[src/rtl/add_tree_acc_pipe_if.sv]
// rtl/add_tree_acc_pipe_if.sv - beat-in / result-out handshake bundle for add_tree_acc_pipe
interface add_tree_acc_pipe_if #(
  parameter int WIDTH = 53,
  parameter int N_IN  = 16,
  parameter int ACC_W = 65
);
  logic                    in_valid;
  logic                    in_ready;
  logic [1:0]              in_mode;
  logic [N_IN*WIDTH-1:0]   in_data;
  logic                    out_valid;
  logic                    out_ready;
  logic [ACC_W-1:0]        out_data;
  logic                    out_sat;

  modport master (
    output in_valid, in_mode, in_data, out_ready,
    input  in_ready, out_valid, out_data, out_sat
  );

  modport slave (
    input  in_valid, in_mode, in_data, out_ready,
    output in_ready, out_valid, out_data, out_sat
  );
endinterface

[src/rtl/add_tree_acc_pipe.sv]
// rtl/add_tree_acc_pipe.sv - pipelined signed 4:2 CSA tree with output accumulator
// Optional saturation of ACC results is enabled by defining ADD_TREE_ACC_SAT_EN.
module add_tree_acc_pipe #(
  parameter int WIDTH = 53,
  parameter int N_IN  = 16,
  parameter int ACC_W = 65
) (
  input  logic              clk,
  input  logic              rst,
  add_tree_acc_pipe_if.slave bus
);
  localparam int L   = $clog2(N_IN) / 2;
  localparam int NPT = (N_IN - 1) / 3;

  localparam logic [1:0] MODE_PASS  = 2'b00;
  localparam logic [1:0] MODE_ACC   = 2'b01;
  localparam logic [1:0] MODE_LOAD  = 2'b10;

  // Index of the first sum/carry pair of level k in the flat pair arrays.
  function automatic int lvl_off(input int k);
    int o;
    o = 0;
    for (int j = 0; j < k; j++) o += N_IN >> (2 * (j + 1));
    return o;
  endfunction

  function automatic logic [2*ACC_W-1:0] csa42(
    input logic [ACC_W-1:0] a, b, c, d
  );
    logic [ACC_W-1:0] s1, c1, s2, c2;
    s1 = a ^ b ^ c;
    c1 = ((a & b) | (a & c) | (b & c)) << 1;
    s2 = s1 ^ c1 ^ d;
    c2 = ((s1 & c1) | (s1 & d) | (c1 & d)) << 1;
    return {s2, c2};
  endfunction

  logic [ACC_W-1:0] s_d [NPT];
  logic [ACC_W-1:0] c_d [NPT];
  logic [ACC_W-1:0] s_q [NPT];
  logic [ACC_W-1:0] c_q [NPT];
  logic [L-1:0]     v_q;
  logic [1:0]       m_q [L];
  logic             adv;

  // Level 0 folds 4 operands into a pair; later levels fold 4 pairs into one.
  for (genvar k = 0; k < L; k++) begin : g_lvl
    localparam int NP  = N_IN >> (2 * (k + 1));
    localparam int OFF = lvl_off(k);
    for (genvar p = 0; p < NP; p++) begin : g_pair
      if (k == 0) begin : g_leaf
        logic [ACC_W-1:0] op [4];
        for (genvar j = 0; j < 4; j++) begin : g_ext
          logic [WIDTH-1:0] raw;
          assign raw   = bus.in_data[(4*p+j)*WIDTH +: WIDTH];
          assign op[j] = {{(ACC_W-WIDTH){raw[WIDTH-1]}}, raw};
        end
        assign {s_d[OFF+p], c_d[OFF+p]} = csa42(op[0], op[1], op[2], op[3]);
      end else begin : g_node
        localparam int SRC = lvl_off(k - 1) + 4 * p;
        logic [ACC_W-1:0] x_s, x_c, y_s, y_c;
        assign {x_s, x_c} = csa42(s_q[SRC], c_q[SRC], s_q[SRC+1], c_q[SRC+1]);
        assign {y_s, y_c} = csa42(s_q[SRC+2], c_q[SRC+2], s_q[SRC+3], c_q[SRC+3]);
        assign {s_d[OFF+p], c_d[OFF+p]} = csa42(x_s, x_c, y_s, y_c);
      end
    end
  end

  logic             out_valid_q;
  logic [ACC_W-1:0] out_data_q;
  logic [ACC_W-1:0] acc_q;
  logic [ACC_W-1:0] tree_sum;
  logic [ACC_W-1:0] acc_sum;
  logic [ACC_W-1:0] acc_res;

  assign bus.in_ready = !(out_valid_q && !bus.out_ready);
  assign adv          = bus.in_ready;

  always_ff @(posedge clk or posedge rst) begin
    if (rst) begin
      for (int i = 0; i < NPT; i++) begin
        s_q[i] <= '0;
        c_q[i] <= '0;
      end
      v_q <= '0;
      for (int i = 0; i < L; i++) m_q[i] <= '0;
    end else if (adv) begin
      for (int i = 0; i < NPT; i++) begin
        s_q[i] <= s_d[i];
        c_q[i] <= c_d[i];
      end
      v_q[0] <= bus.in_valid;
      m_q[0] <= bus.in_mode;
      for (int i = 1; i < L; i++) begin
        v_q[i] <= v_q[i-1];
        m_q[i] <= m_q[i-1];
      end
    end
  end

  assign tree_sum = s_q[NPT-1] + c_q[NPT-1];
  assign acc_sum  = acc_q + tree_sum;

`ifdef ADD_TREE_ACC_SAT_EN
  logic acc_ovf;
  logic out_sat_q;

  always_comb begin
    acc_ovf = (acc_q[ACC_W-1] == tree_sum[ACC_W-1]) && (acc_sum[ACC_W-1] != acc_q[ACC_W-1]);
    acc_res = acc_sum;
    if (acc_ovf) acc_res = acc_q[ACC_W-1] ? {1'b1, {(ACC_W-1){1'b0}}} : {1'b0, {(ACC_W-1){1'b1}}};
  end

  // The tree sum alone cannot overflow given the ACC_W bound, so only ACC can flag.
  always_ff @(posedge clk or posedge rst) begin
    if (rst) out_sat_q <= 1'b0;
    else if (adv) out_sat_q <= v_q[L-1] && (m_q[L-1] == MODE_ACC) && acc_ovf;
  end

  assign bus.out_sat = out_sat_q;
`else
  assign acc_res     = acc_sum;
  assign bus.out_sat = 1'b0;
`endif

  always_ff @(posedge clk or posedge rst) begin
    if (rst) begin
      out_valid_q <= 1'b0;
      out_data_q  <= '0;
      acc_q       <= '0;
    end else if (adv) begin
      out_valid_q <= v_q[L-1];
      if (v_q[L-1]) begin
        case (m_q[L-1])
          MODE_PASS: out_data_q <= tree_sum;
          MODE_ACC: begin
            acc_q      <= acc_res;
            out_data_q <= acc_res;
          end
          MODE_LOAD: begin
            acc_q      <= tree_sum;
            out_data_q <= tree_sum;
          end
          default: begin
            acc_q      <= '0;
            out_data_q <= '0;
          end
        endcase
      end
    end
  end

  assign bus.out_valid = out_valid_q;
  assign bus.out_data  = out_data_q;
endmodule

[src/flat_wrapper.sv]
// flat-port wrapper written by rule: the top's interface ports become plain ports
module add_tree_acc_pipe_flat 
#(
  parameter int WIDTH = 53,
  parameter int N_IN  = 16,
  parameter int ACC_W = 65
)
  (clk, rst, bus_in_valid, bus_in_mode, bus_in_data, bus_out_ready, bus_in_ready, bus_out_valid, bus_out_data, bus_out_sat);
  add_tree_acc_pipe_if #(.WIDTH(WIDTH), .N_IN(N_IN), .ACC_W(ACC_W)) bus_i ();
  input  logic clk;
  input  logic rst;
  input wire logic [$bits(bus_i.in_valid)-1:0] bus_in_valid;
  input wire logic [$bits(bus_i.in_mode)-1:0] bus_in_mode;
  input wire logic [$bits(bus_i.in_data)-1:0] bus_in_data;
  input wire logic [$bits(bus_i.out_ready)-1:0] bus_out_ready;
  output wire logic [$bits(bus_i.in_ready)-1:0] bus_in_ready;
  output wire logic [$bits(bus_i.out_valid)-1:0] bus_out_valid;
  output wire logic [$bits(bus_i.out_data)-1:0] bus_out_data;
  output wire logic [$bits(bus_i.out_sat)-1:0] bus_out_sat;
  assign bus_i.in_valid = bus_in_valid;
  assign bus_i.in_mode = bus_in_mode;
  assign bus_i.in_data = bus_in_data;
  assign bus_i.out_ready = bus_out_ready;
  assign bus_in_ready = bus_i.in_ready;
  assign bus_out_valid = bus_i.out_valid;
  assign bus_out_data = bus_i.out_data;
  assign bus_out_sat = bus_i.out_sat;
  add_tree_acc_pipe #(.WIDTH(WIDTH), .N_IN(N_IN), .ACC_W(ACC_W)) u_core (.clk(clk), .rst(rst), .bus(bus_i));
endmodule
[config.mk]
export PLATFORM = ihp-sg13g2
export DESIGN_NAME = add_tree_acc_pipe_flat
export DESIGN_NICKNAME = d
export VERILOG_FILES = /design/src/rtl/add_tree_acc_pipe_if.sv /design/src/rtl/add_tree_acc_pipe.sv /design/src/flat_wrapper.sv
export SDC_FILE = /design/constraint.sdc
export NUM_CORES = 2
export LEC_CHECK = 0
export BUFFER_PORTS_ARGS = -buffer_cell sg13g2_buf_2
export CAP_MARGIN = 25
export CORE_ASPECT_RATIO = 1.1
export CORE_UTILIZATION = 40
export CTS_BUF_LIST = sg13g2_buf_16
export DETAILED_ROUTE_END_ITERATION = 8
export PLACE_DENSITY = 0.64
export SLEW_MARGIN = 10
export SYNTH_ARGS = -nofsm -noshare
export SYNTH_HDL_FRONTEND = slang
export SYNTH_SLANG_ARGS = --single-unit
[constraint.sdc]
create_clock -name clk -period 17 [get_ports clk]
set_clock_uncertainty 0.05 [all_clocks]
set_input_delay 3.4 -clock clk [delete_from_list [all_inputs] [get_ports clk]]
set_output_delay 3.4 -clock clk [all_outputs]
set_load 0.01 [all_outputs]
==> results.md <==
- # rows: 144
- Post-synthesis compound-gate area fraction: 18.0%
- Final Core Density: 43.7%
- Pin count of the biggest net entering global routing: 17
- Total gr overflow: 0
- Worst Path Max Fanout: 5
- DR iter-0 viols: 2899
- Worst r2r src: u_core.s_q[2]
- Worst-path cell chain: buf_2 -> nor2b_1 -> inv_1 -> buf_2
- Synth-to-layout area growth: 8.70%
- HP Start: u_core.bus.out_data[30]
- Worst hold slack: 0.228 ns
- Residual DRC count: 0
- Crit-path slowest cell: nor2b_1
- Simple-gate share of the synthesized area: 20.0%
- GR Util All Layers: 10.0%
- Antenna diodes: 0
- Area of the mapped netlist: 109000 um^2
- Main area contributors after synthesis: dfrbpq_1 (31%), xnor2_1 (18%), nor2_1 (7.7%)
- First-pass GRT wire length: 370000 um
- Setup ws final: 9.69 ns
- Root buf cell: buf_16
- Post-CTS Setup Inserts: 0
- CTS Buffer Depth: 3
- Endpoints failing hold: 0
- Die height: 582 um
- Post-synthesis sequential area ratio: 30.8%
- Main combinational cell family by area after synthesis: XOR/XNOR gates
- Syn. warnings: 1
- Pins over their fanout limit: 1
- CP Launch Type: input port
- Biggest area consumer among synthesized cells: dfrbpq_1
- Top_reg_cell synth: dfrbpq_1
- TritonCTS clock tree: done
- Max-cap violations: 0
- FMAX: 137 MHz
- Top cell type's share of synthesized area: 30.8%
- Measured slew at the worst slew-check pin: 0.691 ns
- Vias in the first global route: 54100
- CTS Hold Bufs: 0
- Via density: 6.15
- Post-Synthesis Cells: 8215
- Post-CTS sizing: 0
- Placeable Area: 270000 um^2
- Via count: 54000
- IO buf count: 920
- Syn Nets: 9069
- Clock latency on the worst-skew pair: 0.46 ns
- Most frequent CP cell: buf_2
- Mux cell area share after synthesis: 1.00%
- Max Slew Vio Count: 0
- Final min period: 7.31 ns
- Clk slew on worst S/H paths: 0.02 ns
- Die width: 532 um
- CP required: 13.55 ns
- Fin nets: 9623
- Flops & latches, synth: 684
- Failing checks: max-fanout violations
- TritonRoute pass-1 iters: 5
- Initial core utilization: 40.2%
- DP HPWL: 212000 um
- Crit path launch: bus_out_ready
- GP Congestion: 0.617
- Htree depth: 4
- WL/cell: 28.4 um
- Initial antenna violation count: 16
- Cell variety after synth: 38
- Crit path arrival time: 3.86 ns
- Ratio of cells with drive above 1 in the final layout: 12.3%
- Status: finished, violations left
- Setup WS pre-CTS: 9.69 ns
- Crit end category: output pin
- Die area: 310000 um^2
- Slew HR: 72.4%
- Hold Crit Class: register to register
- RSZ-0062 raised after global routing: no
- Setup total negative slack: 0 ns
- ANT nets after route: 0
- Final cycle utilization of the critical path: 43.0%
- Final setup vio count: 0
- CP Class: input port to output pin
- Commonest non-fill, non-tap cells in the layout: xnor2_1 (1324), nor2_1 (1150), buf_2 (920)
- Xor/xnor share of the synthesized area: 23.0%
- Most common cell after layout, fill and taps aside: xnor2_1
- Tap cells: 0
- Syn avg cell area: 13.2 um^2
- CTS buffer count: 103
- I/O pins: 922
- Slowest stage delay, CP: 0.19 ns
- Aggregate routed wire length: 249000 um
- CTS sink cnt: 684
-- state kept, by name, indices dropped and copies added (netlist names) --
name                  flops
u_core.s_q              274
u_core.bus.out_data      65
u_core.m_q                4
u_core.acc_q             65
u_core.bus.out_valid      1
u_core.v_q                2
u_core.c_q              273
-- layer usage --
metal   routed length, um  share of wire [%]  vias up  global-route usage, %
Metal5                269               0.11        -                      0
Metal4               5440                2.2       45                 0.0688
Metal3             122000                 49      941                   18.2
Metal2             121000                 49    24500                   22.1
Metal1                  -                  -    28500                      -
-- cells in the mapped netlist (6+ instances only) --
cell type  instances
a21o_1           278
a21oi_1          789
a21oi_2            7
a221oi_1          64
a22oi_1          113
and2_1            65
and3_1            21
and3_2            13
and4_1             8
buf_1            758
buf_2             82
buf_4             41
buf_8             10
dfrbpq_1         684
inv_1            146
mux2_1            59
nand2_1          844
nand2b_1          29
nand3_1          110
nand3b_1          14
nand4_1           33
nor2_1          1150
nor2_2             6
nor2b_1           32
nor3_1           295
nor3_2             8
nor4_1            16
nor4_2             7
o21ai_1          721
or2_1             60
or3_1              9
or4_1              9
xnor2_1         1324
xor2_1           402
-- layout make-up --
type / count / area [um^2]
clock inverter: 3 / 18.1
multi-input combinational: 6493 / 67400
timing repair buffer: 1340 / 11400
sequential: 684 / 33500
fill: 16700 / 152000
clock buffer: 113 / 5130
tie: 1 / 7.26
inverter: 146 / 795
-- logic make-up after synthesis --
kind of cell           after synthesis
AO/OA/AOI/OAI                     1975
XOR/XNOR                          1726
buffers and inverters             1037
flip-flops                         684
multiplexers                        60
other                                1
AND/OR/NAND/NOR                   2732
-- worst max-delay path: cells and delay by family --
family                 cells  cell delay (ns)
and+or+nand+nor            1             0.19
buffers and inverters      3             0.28
-- stage by stage --
step | std cells | area [um^2]
after floorplan | 8215 | 109000
after global placement | 8664 | 113000
after detailed placement | 8664 | 113000
after CTS | 8780 | 118000
after global routing | 8780 | 118000
final | 8780 | 118000
-- worst paths after layout --
kind,endpoint,slack (ns),cells past startpoint
min in group asynchronous,u_core.c_q[175],3.17,2
max in group asynchronous,u_core.c_q[265],10.86,13
hold reg to reg,u_core.bus.out_data[30],0.23,2
setup reg to reg,u_core.acc_q[64],11.08,24
hold / removal,u_core.bus.out_data[30],0.23,2
setup / recovery,bus_in_ready,9.69,4
Power is not shown: default switching activity piles up to over one toggle a cycle in this logic, so the estimate is an artifact.
